$ cat config.mk
export PLATFORM = asap7
export DESIGN_NAME = layer_input_tracker
export DESIGN_NICKNAME = d
export VERILOG_FILES = /design/src/rtl/layer_input_pkg.sv /design/src/rtl/layer_input_pos_cnt.sv /design/src/rtl/layer_input_tracker.sv
export SDC_FILE = /design/constraint.sdc
export NUM_CORES = 1
export LEC_CHECK = 0
export ABC_AREA = 0
export ABC_CLOCK_PERIOD_IN_PS = 205
export BUFFER_PORTS_ARGS = -buffer_cell BUFx2_ASAP7_75t_R
export CORE_ASPECT_RATIO = 1.2
export CORE_UTILIZATION = 30
export CORNER = BC
export CTS_CLUSTER_DIAMETER = 50
export CTS_CLUSTER_SIZE = 28
export DETAILED_ROUTE_END_ITERATION = 10
export PLACE_DENSITY = 0.52
export SYNTH_ARGS = -nofsm -noshare
export SYNTH_HDL_FRONTEND = slang
export SYNTH_SLANG_ARGS = --single-unit
$ cat constraint.sdc
# times in ps, capacitances in fF
create_clock -name i_clk -period 205 [get_ports i_clk]
set_input_delay 10.25 -clock i_clk [delete_from_list [all_inputs] [get_ports i_clk]]
set_output_delay 10.25 -clock i_clk [all_outputs]
set_load 1 [all_outputs]
$ cat src/rtl/layer_input_pkg.sv
// Shared state encoding and width helper for the layer input tracker.
package layer_input_pkg;

    typedef enum logic [1:0] {
        ST_IDLE = 2'd0,
        ST_BUSY = 2'd1,
        ST_DONE = 2'd2
    } state_t;

    // Never returns 0 so that single-entry ranges still get a 1-bit port.
    function automatic int clog2w(input int v);
        return (v <= 2) ? 1 : $clog2(v);
    endfunction

endpackage

$ cat src/rtl/layer_input_pos_cnt.sv
// Row/column position of the next expected pixel; holds at the last pixel of the frame.
module layer_input_pos_cnt
    import layer_input_pkg::*;
#(
    parameter int IMG_W = 10,
    parameter int IMG_H = 10,
    parameter int RW    = clog2w(IMG_H),
    parameter int CLW   = clog2w(IMG_W)
) (
    input  logic           i_clk,
    input  logic           i_rst,
    input  logic           i_clr,
    input  logic           i_adv,
    output logic [RW-1:0]  o_row,
    output logic [CLW-1:0] o_col
);

    logic [RW-1:0]  r_row;
    logic [CLW-1:0] r_col;
    logic           w_col_end;
    logic           w_frame_end;

    assign w_col_end   = (r_col == CLW'(IMG_W - 1));
    assign w_frame_end = w_col_end && (r_row == RW'(IMG_H - 1));

    always_ff @(posedge i_clk or negedge i_rst) begin
        if (!i_rst) begin
            r_row <= '0;
            r_col <= '0;
        end else if (i_clr) begin
            r_row <= '0;
            r_col <= '0;
        end else if (i_adv && !w_frame_end) begin
            if (w_col_end) begin
                r_col <= '0;
                r_row <= r_row + RW'(1);
            end else begin
                r_col <= r_col + CLW'(1);
            end
        end
    end

    assign o_row = r_row;
    assign o_col = r_col;

endmodule

$ cat src/rtl/layer_input_tracker.sv
// Tracks pixels arriving from the previous layer and tells the conv consumer when enough rows are buffered.
// Optional LAYER_INPUT_CREDIT_EN: consumer row releases raise the ready threshold by one row each.
module layer_input_tracker
    import layer_input_pkg::*;
#(
    parameter int IMG_W       = 10,
    parameter int IMG_H       = 10,
    parameter int KERNEL_SIZE = 3,
    parameter int READY_LEAD  = 0,
    parameter int CW          = clog2w(IMG_W * IMG_H + 1),
    parameter int RW          = clog2w(IMG_H),
    parameter int CLW         = clog2w(IMG_W)
) (
    input  logic           i_clk,
    input  logic           i_rst,
    input  logic           i_conv_start,
    input  logic           i_pix_valid,
    input  logic           i_abort,
    input  logic           i_row_release,
    output logic           o_layer_input_ready,
    output logic           o_busy,
    output logic           o_frame_done,
    output logic [CW-1:0]  o_pix_count,
    output logic [RW-1:0]  o_row_idx,
    output logic [CLW-1:0] o_col_idx,
    output logic           o_overrun
);

    localparam int TOTAL  = IMG_W * IMG_H;
    localparam int T0_RAW = IMG_W * KERNEL_SIZE + KERNEL_SIZE - READY_LEAD;
    localparam int T0     = (T0_RAW > TOTAL) ? TOTAL : ((T0_RAW < 0) ? 0 : T0_RAW);

    state_t        r_state;
    logic [CW-1:0] r_pix_count;
    logic          r_overrun;
    logic [CW-1:0] w_thr;
    logic          w_start;
    logic          w_accept;
    logic          w_last;

    assign w_start  = (r_state == ST_IDLE) && i_conv_start;
    assign w_accept = (r_state == ST_BUSY) && i_pix_valid && !i_abort;
    assign w_last   = w_accept && (r_pix_count == CW'(TOTAL - 1));

`ifdef LAYER_INPUT_CREDIT_EN
    localparam int RLW = clog2w(IMG_H + 1);

    logic [RLW-1:0] r_rel_rows;
    logic [31:0]    w_thr_full;

    always_ff @(posedge i_clk or negedge i_rst) begin
        if (!i_rst) begin
            r_rel_rows <= '0;
        end else if (w_start) begin
            r_rel_rows <= '0;
        end else if ((r_state == ST_BUSY) && i_row_release && (r_rel_rows < RLW'(IMG_H))) begin
            r_rel_rows <= r_rel_rows + RLW'(1);
        end
    end

    assign w_thr_full = 32'(T0) + 32'(IMG_W) * 32'(r_rel_rows);
    assign w_thr      = (w_thr_full > 32'(TOTAL)) ? CW'(TOTAL) : w_thr_full[CW-1:0];
`else
    logic w_unused_release;
    assign w_unused_release = i_row_release;
    assign w_thr            = CW'(T0);
`endif

    // Abort is checked before pixel acceptance so a cancelled cycle never counts or completes.
    always_ff @(posedge i_clk or negedge i_rst) begin
        if (!i_rst) begin
            r_state     <= ST_IDLE;
            r_pix_count <= '0;
            r_overrun   <= 1'b0;
        end else begin
            case (r_state)
                ST_IDLE: begin
                    if (i_pix_valid) r_overrun <= 1'b1;
                    if (i_conv_start) begin
                        r_state     <= ST_BUSY;
                        r_pix_count <= '0;
                        r_overrun   <= 1'b0;
                    end
                end
                ST_BUSY: begin
                    if (i_abort) begin
                        r_state <= ST_IDLE;
                    end else if (i_pix_valid) begin
                        if (r_pix_count < CW'(TOTAL)) r_pix_count <= r_pix_count + CW'(1);
                        if (w_last) r_state <= ST_DONE;
                    end
                end
                ST_DONE: begin
                    r_state <= ST_IDLE;
                    if (i_pix_valid) r_overrun <= 1'b1;
                end
                default: r_state <= ST_IDLE;
            endcase
        end
    end

    layer_input_pos_cnt #(
        .IMG_W (IMG_W),
        .IMG_H (IMG_H),
        .RW    (RW),
        .CLW   (CLW)
    ) u_pos (
        .i_clk (i_clk),
        .i_rst (i_rst),
        .i_clr (w_start),
        .i_adv (w_accept),
        .o_row (o_row_idx),
        .o_col (o_col_idx)
    );

    assign o_busy              = (r_state != ST_IDLE);
    assign o_frame_done        = (r_state == ST_DONE);
    assign o_layer_input_ready = o_busy && (r_pix_count >= w_thr);
    assign o_pix_count         = r_pix_count;
    assign o_overrun           = r_overrun;

endmodule

Word level (Yosys, flattened, before mapping)
Cells that the tools add are included.
{"block": "totals", "regBits": 18, "inputBits": 6, "out_inout_bits": 19}
{"block": "op_classes", "n_addsub": 3, "magnitude_cmp": 2, "n_eq_ne": 11, "mux": 19, "n_reduce_logical": 18}
{"cell": "$mux 7", "n": 4}
{"cell": "$mux 4", "n": 6}
{"cell": "$pmux 7 s2", "n": 1}
{"cell": "$reduce_bool 2->1", "n": 5}
{"cell": "$add 4x1->4 const B", "n": 2}
{"cell": "$eq 4x4->1 const B", "n": 2}
{"cell": "$mux 2", "n": 4}
{"cell": "$add 7x1->7 const B", "n": 1}
{"cell": "$eq 7x7->1 const B", "n": 1}
{"cell": "$ge 7x6->1 const B", "n": 1}
{"cell": "$logic_and 1x1->1", "n": 7}
{"cell": "$lt 7x7->1 const B", "n": 1}
{"cell": "$ne 2x2->1 const B", "n": 3}
{"cell": "$ne 3x3->1 const B", "n": 2}
{"cell": "$reduce_and 5->1", "n": 1}
{"cell": "$pmux 2 s2", "n": 1}
{"cell": "$reduce_and 3->1", "n": 1}
{"cell": "$eq 2x1->1 const B", "n": 1}
{"cell": "$eq 2x2->1 const B", "n": 1}
{"cell": "$logic_not 1->1", "n": 2}
{"cell": "$logic_not 2->1", "n": 1}
{"cell": "$mux 1", "n": 2}
{"cell": "$ne 2x1->1 const B", "n": 1}
{"cell": "$pmux 1 s2", "n": 1}
{"cell": "$reduce_and 2->1", "n": 1}

Logic depth before layout (Yosys ltp)
Gate-level depths: netlist of the first run.
{"block": "depth", "ltp_word": 8, "mapped_depth": 6}

Hierarchy
Synthesis of the first run repeated with hierarchy kept, for this count alone.
{"block": "hier_totals", "hier_cells": 126, "hier_area_um2": 16.490}
{"module": "layer_input_tracker", "n_inst": 1, "cells_per_inst": 72, "area_each_um2": 9.273, "seq_area_each_um2": 3.791}
{"module": "layer_input_pos_cnt", "n_inst": 1, "cells_per_inst": 54, "area_each_um2": 7.217, "seq_area_each_um2": 3.033}

Worst setup path after synthesis of the first run
Ideal clock, no wire load.
{"block": "synth_timing", "kind": "register -> register", "startpoint": "register r_state[0]", "endpoint": "register u_pos.r_row[0] (netlist: u_pos.o_row[0])", "arrival_ps": 171.3, "t_required_ps": 190.4, "slack_ps": 19.0, "path_stages_with_launch": 6, "path_buffers": 1, "cell_sequence": "DFFASRHQNx1 -> OR4x2 -> OR3x1 -> BUFx6f -> XNOR2x2 -> AND2x2"}
{"block": "synth_between", "elab_chain_len": 6}
{"element": "start, declared", "line": "layer_input_tracker.sv:33", "source": "state_t r_state;"}
{"element": "start signal, assigned", "line": "layer_input_tracker.sv:72", "source": "r_state <= ST_IDLE;"}
{"element": "start signal, assigned", "line": "layer_input_tracker.sv:80", "source": "r_state <= ST_BUSY;"}
{"element": "start signal, assigned", "line": "layer_input_tracker.sv:87", "source": "r_state <= ST_IDLE;"}
{"element": "$eq 2x1->1", "line": "layer_input_tracker.sv:42", "source": "assign w_accept = (r_state == ST_BUSY) && i_pix_valid && !i_abort;"}
{"element": "$logic_and 1x1->1 (2 in series)", "line": "layer_input_tracker.sv:42"}
{"element": "$logic_and 1x1->1", "line": "layer_input_pos_cnt.sv:33", "source": "end else if (i_adv && !w_frame_end) begin"}
{"element": "$reduce_bool 2->1 (no source line)"}
{"element": "$reduce_and 2->1 (no source line)"}
{"element": "end signal, assigned", "line": "layer_input_pos_cnt.sv:36", "source": "r_row <= r_row + RW'(1);"}
{"element": "end, declared", "line": "layer_input_pos_cnt.sv:18", "source": "logic [RW-1:0] r_row;"}
Parallel ways exist; a longest one is shown, timed or not.
A chain may end at the register's enable or synchronous reset.

Worst setup path after layout of the first run
{"block": "layout_timing", "startpoint": "register r_state[1]", "endpoint": "register u_pos.r_row[0] (netlist: u_pos.o_row[0])"}
Same word-level chain as after synthesis.

==> run_results.csv, run 1 <==
group,metric,value,unit
cells_and_area,multi_input_area,6.882,sq um
placement,place_area,19.33,sq um
logic_synthesis,ys_seq_elements,18,
cts,root_buffer,"BUFx2",
logic_synthesis,yosysWarnings,1,
power,clkPwrFrac,27.0,%
route,viasPerCell,5.123,
sta,relSlewSlack,80.49,%
sta,period_needed,193.1,ps
route,wl_per_cell,1.342,microns
cts,postCtsSetupBuffers,0,
floorplanning,num_rows,28,
sta,fin_tns_setup,0,ps
cells_and_area,final_nets,171,
run,drv_cap,0,
global_routing,groute.usage.overall,4.570,%
critical_path,crit_path_max_fanout,9,
critical_path,critPathLaunchType,"flip-flop",
critical_path,cp_data_required_time,227,ps
cts,clk_latency,33,ps
sta,skew,3.220,ps
cells_and_area,mostFrequentLayoutCell,"BUFx2",
global_routing,first_global_vias,1088,
route,vias,1122,
sta,post-route-worst-setup-slack,11.89,ps
cells_and_area,finish.utilization,41.19,%
cells_and_area,post-route-cell-area,19.84,sq um
cts,cts_sinks,18,
power,powerDensity,11190,mW/mm^2
power,comb_power_share,29.6,%
power,internal_power,0.0001395,W
sta,max_freq,5178,MHz
cells_and_area,seqCellArea,6.823,sq um
sta,setup-violations-final,0,
placement,place.gp.congestion,0.5092,
cells_and_area,area_delta_synth_final,32.52,%
sta,rsz0062_at_grt,"no",
logic_synthesis,syn_inst,112,
logic_synthesis,ys_types,25,
cells_and_area,drive_gt1_share,36.20,%
route,detail-route-antenna-nets,0,
logic_synthesis,syn_area,14.97,sq um
global_routing,grt_pass1_wl,482,microns
critical_path,rr_worst_depth,5,
floorplanning,fp.dieH,9.739,microns
route,drt_iter0_drc,8,
route,routed_wl,294,microns
critical_path,timing.rr.end,"u_pos.o_row[0]$_DFFE_PN0P_",
floorplanning,die_area,82.28,sq um
route,drc_errors,0,
cts,cts.clk_slew.worst_paths,23,ps
power,p_leak,9.772,nW
placement,port_buffers,23,
logic_synthesis,synth_area_per_cell,0.1337,sq um
cts,cts_buffers,3,
placement,dpl.hpwl,222.2,microns
global_routing,grtUsagem2,10.94,%
global_routing,use_m4,2.033,%
cts,cts_tree,"built",
global_routing,gr-usage-m3,8.126,%
cells_and_area,final_cell_mix,"BUFx2, INVx1, DFFASRHQNx1, TIEHIx1, AND3x1",
critical_path,r2r-start,"r_state[1]$_DFFE_PN0P_",
cts,cts_max_level,1,
global_routing,grt_busiest_layer,"M2",
critical_path,crit_type,"flip-flop to flip-flop",
power,ir_drop,2191,uV
route,firstDrtPassIters,3,
sta,worst_pin_slew,62.42,ps
floorplanning,start_util,31.08,%
critical_path,worstSetupEndpointType,"flip-flop",
cells_and_area,nFillCells,257,
cts,cts_buffer_depth,2,
sta,finalCritPeriodShare,94.20,%
logic_synthesis,synth_seq_area_share,45.57,%
power,power_switching,0.00008247,W
global_routing,gr-total-overflow,0,
sta,final-hold-violation-count,0,
critical_path,r2r_setup_slack,12,ps
min_path,hold_class,"primary input to asynchronous set/reset pin",
global_routing,grt_start_max_net_pins,19,
floorplanning,core_area,48.17,sq um
sta,drv_slew,0,
floorplanning,ios,25,
cells_and_area,diodes,0,
power,swShare,37.15,%
critical_path,arrival,215,ps
outcome,status,"complete, no violations",
floorplanning,die_w,8.449,microns
power,power_frac_seq,43.4,%
placement,dpl_worst_slack,14.06,ps
[power by group through the flow]
stage	clock [W]	combinational, W	sequential [W]
finish	0.0000599	0.0000657	0.0000963
global route	0.0000643	0.0000695	0.0000969
CTS	0.0000619	0.0000662	0.0000964
detailed placement	0	0.0000643	0.0000991
global placement	0	0.0000640	0.0000991
floorplan	0	0.0000372	0.000102
[kinds of logic (layout without fill, tap and decap cells)]
group	count (synthesis)	count (layout)	share of synthesized area [%]
other	1	18	0.2921
AO/OA/AOI/OAI	18	18	12.56
buffers and inverters	24	58	8.179
AND/OR/NAND/NOR	47	47	29.11
flip-flops	18	18	45.57
XOR/XNOR	4	4	4.284
[per-layer routing]
layer,wire length (microns),vias to the layer above
M4,26,6
M2,122,623
M3,140,37
M1,-,456
M5,4,0
M6,0,0
M7,0,-
[final cells by class]
cell class	instances	share of cell area [%]
tap	56	8.229
timing repair buffer	33	12.56
inverter	22	5.070
clock buffer	3	1.102
multi-input combinational	69	34.68
sequential	18	34.39
tie	18	3.968
[worst max path at each step]
stage,startpoint,to,slack (ps),cells after the start
after floorplan,r_state[0]$_DFFE_PN0P_,u_pos.o_row[0]$_DFFE_PN0P_,19,5
after global placement,r_state[1]$_DFFE_PN0P_,u_pos.o_row[0]$_DFFE_PN0P_,15,5
after detailed placement,r_state[1]$_DFFE_PN0P_,u_pos.o_row[0]$_DFFE_PN0P_,14,5
after CTS,r_state[1]$_DFFE_PN0P_,u_pos.o_row[0]$_DFFE_PN0P_,11,5
after global routing,r_state[1]$_DFFE_PN0P_,u_pos.o_row[0]$_DFFE_PN0P_,7,5
final,r_state[1]$_DFFE_PN0P_,u_pos.o_row[0]$_DFFE_PN0P_,12,5
[flip-flops by register name, summed over array words and instances, names as in the netlist]
signal,count
r_state,2
u_pos.o_row,4
o_overrun,1
o_pix_count,7
u_pos.o_col,4
[critical path, stage by stage (launching register included)]
cell and delay [ps]:
DFFASRHQNx1 51, INVx3 8, OR4x2 38, OR3x1 42, XNOR2x2 28, AND2x2 14
[synth_stat cells]
cell / instances / area (sq um)
AND2x2: 6 / 0.5249
AND3x1: 10 / 0.8748
AND4x1: 3 / 0.3062
AND5x1: 1 / 0.1166
AO21x1: 6 / 0.5249
AO21x2: 1 / 0.1021
AOI21x1: 1 / 0.1166
BUFx2: 1 / 0.07290
BUFx6f: 1 / 0.1458
DFFASRHQNx1: 18 / 6.823
INVx1: 20 / 0.8748
INVx2: 1 / 0.05832
INVx3: 1 / 0.07290
NAND2x1: 3 / 0.2624
NOR2x1: 5 / 0.4374
NOR3x1: 1 / 0.1604
OA211x2: 3 / 0.3499
OA21x2: 2 / 0.2041
OAI21x1: 5 / 0.5832
OR2x2: 4 / 0.3499
OR3x1: 8 / 0.6998
OR4x1: 5 / 0.5103
OR4x2: 1 / 0.1166
TIEHIx1: 1 / 0.04374
XNOR2x2: 4 / 0.6415
[metrics by stage]
| step | std cells | hold slack (ps) | power (W) |
|---|---|---|---|
| 2_1_floorplan | 129 | -6.654 | 0.0001396 |
| 3_3_place_gp | 212 | 18.71 | 0.0001631 |
| 3_5_place_dp | 212 | 18.42 | 0.0001634 |
| 4_1_cts | 219 | 2.650 | 0.0002245 |
| 5_1_grt | 219 | 3.653 | 0.0002306 |
| 6_report | 219 | 2.468 | 0.0002220 |
[timing repair]
| item | 4_1_cts | 5_1_grt |
|---|---|---|
| endpoints found under the hold margin | 21 | 0 |
| gates resized for setup | 0 | 0 |
| setup endpoints to repair | 0 | 0 |
| hold buffers | 4 | 0 |
Power figures use the tool's default switching activity.
==> inputs of run 2 (changes only) <==
Settings changed: CTS_BUF_LIST set to BUFx4_ASAP7_75t_R.
==> run_results.csv, run 2 (same netlist as run 1, synthesis figures left out) <==
group,metric,value,unit
cells_and_area,largest_reg_flops,7,
cts,cts_sinks,18,
cts,root_buffer,"BUFx4",
sta,period_needed,192.2,ps
cts,cts_tree,"built",
critical_path,crit_path_max_fanout,9,
cts,cts_resized,0,
critical_path,worstSetupEndpointType,"flip-flop",
global_routing,gr-total-overflow,0,
power,powerDensity,11950,mW/mm^2
critical_path,critPathLaunchType,"flip-flop",
cells_and_area,drive_gt1_share,36.59,%
cts,cts_max_level,1,
cells_and_area,diodes,0,
global_routing,first_global_vias,1094,
power,power_switching,0.00008349,W
outcome,violations,"hold timing",
cts,clk_latency,38,ps
sta,worst_pin_slew,61.74,ps
route,viasPerCell,5.118,
sta,fin_tns_setup,0,ps
global_routing,grt_pass1_wl,484,microns
min_path,hold_class,"primary input to asynchronous set/reset pin",
outcome,status,"finished, violations left",
critical_path,arrival,218,ps
route,firstDrtPassIters,2,
sta,finalCritPeriodShare,93.75,%
route,routed_wl,294,microns
floorplanning,die_area,82.28,sq um
power,p_leak,9.913,nW
cells_and_area,final_nets,172,
sta,max_freq,5203,MHz
critical_path,cp_data_required_time,231,ps
floorplanning,ios,25,
floorplanning,num_rows,28,
route,drt_iter0_drc,5,
floorplanning,die_w,8.449,microns
sta,final-hold-violation-count,2,
sta,drv_slew,0,
route,detail-route-antenna-nets,0,
global_routing,grt_start_max_net_pins,19,
cts,cts_buffers,3,
cells_and_area,finish.utilization,41.53,%
sta,rsz0062_at_grt,"no",
cells_and_area,final_cell_mix,"BUFx2, INVx1, DFFASRHQNx1, TIEHIx1, AND3x1",
cts,cts_buffer_depth,2,
sta,setup-violations-final,0,
route,vias,1126,
run,drv_cap,0,
power,ir_drop,2444,uV
floorplanning,core_area,48.17,sq um
critical_path,crit_type,"flip-flop to flip-flop",
placement,place.gp.congestion,0.5092,
placement,port_buffers,23,
cells_and_area,area_delta_synth_final,33.59,%
power,swShare,34.91,%
power,internal_power,0.0001556,W
sta,holdWs,-0.5940,ps
sta,relSlewSlack,80.71,%
route,wl_per_cell,1.336,microns
placement,dpl.hpwl,222.2,microns
power,comb_power_share,27.6,%
floorplanning,start_util,31.08,%
sta,skew,2.397,ps
power,clkPwrFrac,31.8,%
cts,cts.clk_slew.worst_paths,16,ps
floorplanning,fp.dieH,9.739,microns
route,drc_errors,0,
power,power_frac_seq,40.5,%
cells_and_area,mostFrequentLayoutCell,"BUFx2",
global_routing,groute.usage.overall,4.588,%
==> run 2: cell types whose count changed in the layout (fill, tap and decap cells not counted) <==
| cell | previous run | this run |
|---|---|---|
| BUFx4 | 0 | 3 |
| BUFx2 | 30 | 28 |
==> run 2: path summary, 6_finish.rpt <==
| kind | from | depth (start not counted) | to | slack, ps |
|---|---|---|---|---|
| worst max-delay path | r_state[1]$_DFFE_PN0P_ | 5 | u_pos.o_row[0]$_DFFE_PN0P_ | 13 |
| worst min-delay path | i_rst | 3 | o_pix_count[6]$_DFFE_PN0P_ | -0.6 |
| worst max register to register | r_state[1]$_DFFE_PN0P_ | 5 | u_pos.o_row[0]$_DFFE_PN0P_ | 13 |
| worst min register to register | o_pix_count[6]$_DFFE_PN0P_ | 1 | o_pix_count[6]$_DFFE_PN0P_ | 48 |
| max in group asynchronous | i_rst | 3 | o_pix_count[5]$_DFFE_PN0P_ | 190 |
| min in group i_clk | i_abort | 4 | r_state[0]$_DFFE_PN0P_ | 0.9 |
==> run 2: critical path, stage by stage (launching register included) <==
cell         delay (ps)
DFFASRHQNx1          49
INVx3                 8
OR4x2                38
OR3x1                42
XNOR2x2              28
AND2x2               14
==> run 2: metrics by stage <==
| step | setup WS, ps | hold slack [ps] | total power, W | std cells | area, sq um |
|---|---|---|---|---|---|
| after global placement | 14.98 | 18.71 | 0.0001631 | 212 | 19.33 |
| final | 12.82 | -0.5940 | 0.0002391 | 220 | 20.00 |
| after global routing | 7.942 | 0.8124 | 0.0002468 | 220 | 20.00 |
| after floorplan | 19.01 | -6.654 | 0.0001396 | 129 | 15.72 |
| after CTS | 12.10 | 0.3070 | 0.0002408 | 220 | 20.00 |
| after detailed placement | 14.06 | 18.42 | 0.0001634 | 212 | 19.33 |
==> run 2: cell type report <==
cell class | count | area [sq um]
Clock buffer | 3 | 0.3062
Fill cell | 258 | 28.17
Inverter | 22 | 1.006
Multi-Input combinational cell | 69 | 6.882
Sequential cell | 18 | 6.823
Tap cell | 56 | 1.633
Tie cell | 18 | 0.7873
Timing Repair Buffer | 34 | 2.566
==> run 2: power groups by stage <==
stage | sequential, W | clock [W] | combinational, W
6_report | 0.0000969 | 0.0000761 | 0.0000661
3_5_place_dp | 0.0000991 | 0 | 0.0000643
2_1_floorplan | 0.000102 | 0 | 0.0000372
3_3_place_gp | 0.0000991 | 0 | 0.0000640
5_1_grt | 0.0000973 | 0.0000796 | 0.0000699
4_1_cts | 0.0000969 | 0.0000772 | 0.0000666
==> run 2: routing by layer <==
| layer | vias up | wire, microns | global-route usage (%) |
|---|---|---|---|
| M2 | 618 | 126 | 10.99 |
| M5 | 0 | 4 | 1.484 |
| M1 | 458 | - | - |
| M6 | 0 | 0 | 0 |
| M3 | 44 | 136 | 8.202 |
| M4 | 6 | 27 | 1.981 |
| M7 | - | 0 | 0 |
==> run 2: timing repair <==
item / in CTS / in global routing
hold endpoints to repair: 22 / 0
setup buffers: 0 / 0
endpoints found under the setup margin: 0 / 0
hold buffers: 5 / 0
==> inputs of run 3 (changes only) <==
Settings changed: CELL_PAD_IN_SITES_DETAIL_PLACEMENT set to 0, CELL_PAD_IN_SITES_GLOBAL_PLACEMENT set to 2, PLACE_DENSITY 0.52 to 0.72.
==> run_results.csv, run 3 (same netlist as run 1, synthesis figures left out) <==
group,metric,value,unit
sta,relSlewSlack,81.37,%
power,power_switching,0.00008653,W
power,swShare,35.48,%
critical_path,critPathLaunchType,"flip-flop",
global_routing,first_global_vias,1101,
global_routing,grt_pass1_wl,487,microns
placement,placed_cells,212,
power,power_frac_seq,39.6,%
critical_path,r2r_setup_slack,12,ps
run,drv_cap,0,
route,detail-route-antenna-nets,0,
floorplanning,fp.dieH,9.739,microns
cts,cts_sinks,18,
sta,final-hold-violation-count,0,
floorplanning,ios,25,
route,routed_wl,302,microns
power,internal_power,0.0001573,W
route,firstDrtPassIters,2,
critical_path,crit_type,"flip-flop to flip-flop",
sta,skew,1.719,ps
critical_path,crit_path_max_fanout,9,
critical_path,startpoint,"r_state[1]$_DFFE_PN0P_",
sta,setup-violations-final,0,
power,comb_power_share,27.4,%
cts,cts_buffers,3,
cts,cts.clk_slew.worst_paths,16,ps
sta,drv_slew,0,
placement,place.gp.congestion,0.4949,
route,drt_iter0_drc,7,
cells_and_area,fin_cells,222,
cells_and_area,diodes,0,
sta,holdWs,0.4730,ps
global_routing,gr-total-overflow,0,
cts,clk_latency,38,ps
route,vias,1171,
floorplanning,core_area,48.17,sq um
power,clkPwrFrac,33.0,%
placement,dpl.hpwl,226.4,microns
min_path,hold_class,"primary input to asynchronous set/reset pin",
global_routing,groute.usage.overall,4.615,%
power,p_leak,9.990,nW
critical_path,cp_data_required_time,231,ps
placement,port_buffers,23,
cts,cts_max_level,1,
sta,rsz0062_at_grt,"no",
route,wl_per_cell,1.360,microns
critical_path,r2r-start,"r_state[1]$_DFFE_PN0P_",
sta,worst_pin_slew,59.63,ps
route,drc_errors,0,
cells_and_area,mostFrequentLayoutCell,"BUFx2",
critical_path,worstSetupEndpointType,"flip-flop",
cells_and_area,drive_gt1_share,37.35,%
critical_path,timing.rr.end,"u_pos.o_row[0]$_DFFE_PN0P_",
floorplanning,start_util,31.08,%
power,ir_drop,2422,uV
cts,cts_buffer_depth,2,
floorplanning,num_rows,28,
power,powerDensity,12110,mW/mm^2
sta,finalCritPeriodShare,94.16,%
cts,postCtsSetupBuffers,0,
sta,max_freq,5181,MHz
cts,cts_resized,0,
route,viasPerCell,5.275,
cells_and_area,final_nets,173,
sta,period_needed,193.0,ps
cts,cts_tree,"built",
sta,fin_tns_setup,0,ps
cts,root_buffer,"BUFx4",
cts,cts_hold_buf,6,
global_routing,grt_start_max_net_pins,19,
cells_and_area,final_cell_mix,"BUFx2, INVx1, DFFASRHQNx1, TIEHIx1, AND3x1",
cells_and_area,area_delta_synth_final,34.47,%
critical_path,arrival,219,ps
outcome,status,"complete, no violations",
cells_and_area,largest_reg_flops,7,
floorplanning,die_w,8.449,microns
critical_path,rr_worst_depth,5,
floorplanning,die_area,82.28,sq um
==> run 3: cell count changes in the layout (fill, tap and decap cells not counted), sizes merged <==
cell and change:
BUF +1, INV +1
==> run 3: worst max path at each step <==
| stage | end | slack [ps] | cells past startpoint |
|---|---|---|---|
| floorplan | u_pos.o_row[0]$_DFFE_PN0P_ | 19 | 5 |
| global placement | u_pos.o_row[0]$_DFFE_PN0P_ | 15 | 5 |
| detailed placement | u_pos.o_row[0]$_DFFE_PN0P_ | 13 | 5 |
| CTS | u_pos.o_row[0]$_DFFE_PN0P_ | 11 | 5 |
| global route | u_pos.o_row[0]$_DFFE_PN0P_ | 7 | 5 |
| finish | u_pos.o_row[0]$_DFFE_PN0P_ | 12 | 5 |
==> run 3: power by group through the flow <==
stage          logic [W]  clock network (W)  registers, W
6_report       0.0000669          0.0000804     0.0000966
4_1_cts        0.0000674          0.0000821     0.0000967
3_3_place_gp   0.0000645                  0     0.0000989
3_5_place_dp   0.0000646                  0     0.0000990
2_1_floorplan  0.0000372                  0      0.000102
5_1_grt        0.0000704          0.0000854     0.0000970
==> run 3: through the flow <==
step / utilization [%] / cell area [sq um] / setup WS (ps) / total power [W]
2_1_floorplan: - / 15.72 / 19.01 / 0.0001396
3_3_place_gp: 40.13 / 19.33 / 14.87 / 0.0001634
3_5_place_dp: 40.13 / 19.33 / 13.37 / 0.0001636
4_1_cts: 41.80 / 20.14 / 10.67 / 0.0002462
5_1_grt: 41.80 / 20.14 / 6.543 / 0.0002529
6_report: 41.80 / 20.14 / 11.97 / 0.0002439
==> run 3: metal layers <==
layer	vias to the layer above	global-route usage [%]	wire (microns)
M7	-	0	0
M6	0	0	0
M5	0	1.894	9
M4	12	1.668	26
M3	45	9.029	150
M2	653	10.00	115
M1	461	-	-
==> run 3: cell type report <==
class | instances | area [sq um]
Clock buffer | 3 | 0.3062
Clock inverter | 1 | 0.05832
Fill cell | 280 | 28.04
Inverter | 22 | 1.006
Multi-Input combinational cell | 69 | 6.882
Sequential cell | 18 | 6.823
Tap cell | 56 | 1.633
Tie cell | 18 | 0.7873
Timing Repair Buffer | 35 | 2.639
==> run 3: critical path: stages (launching register included) <==
cell	delay (ps)
DFFASRHQNx1	49
INVx3	8
OR4x2	38
OR3x1	42
XNOR2x2	27
AND2x2	14
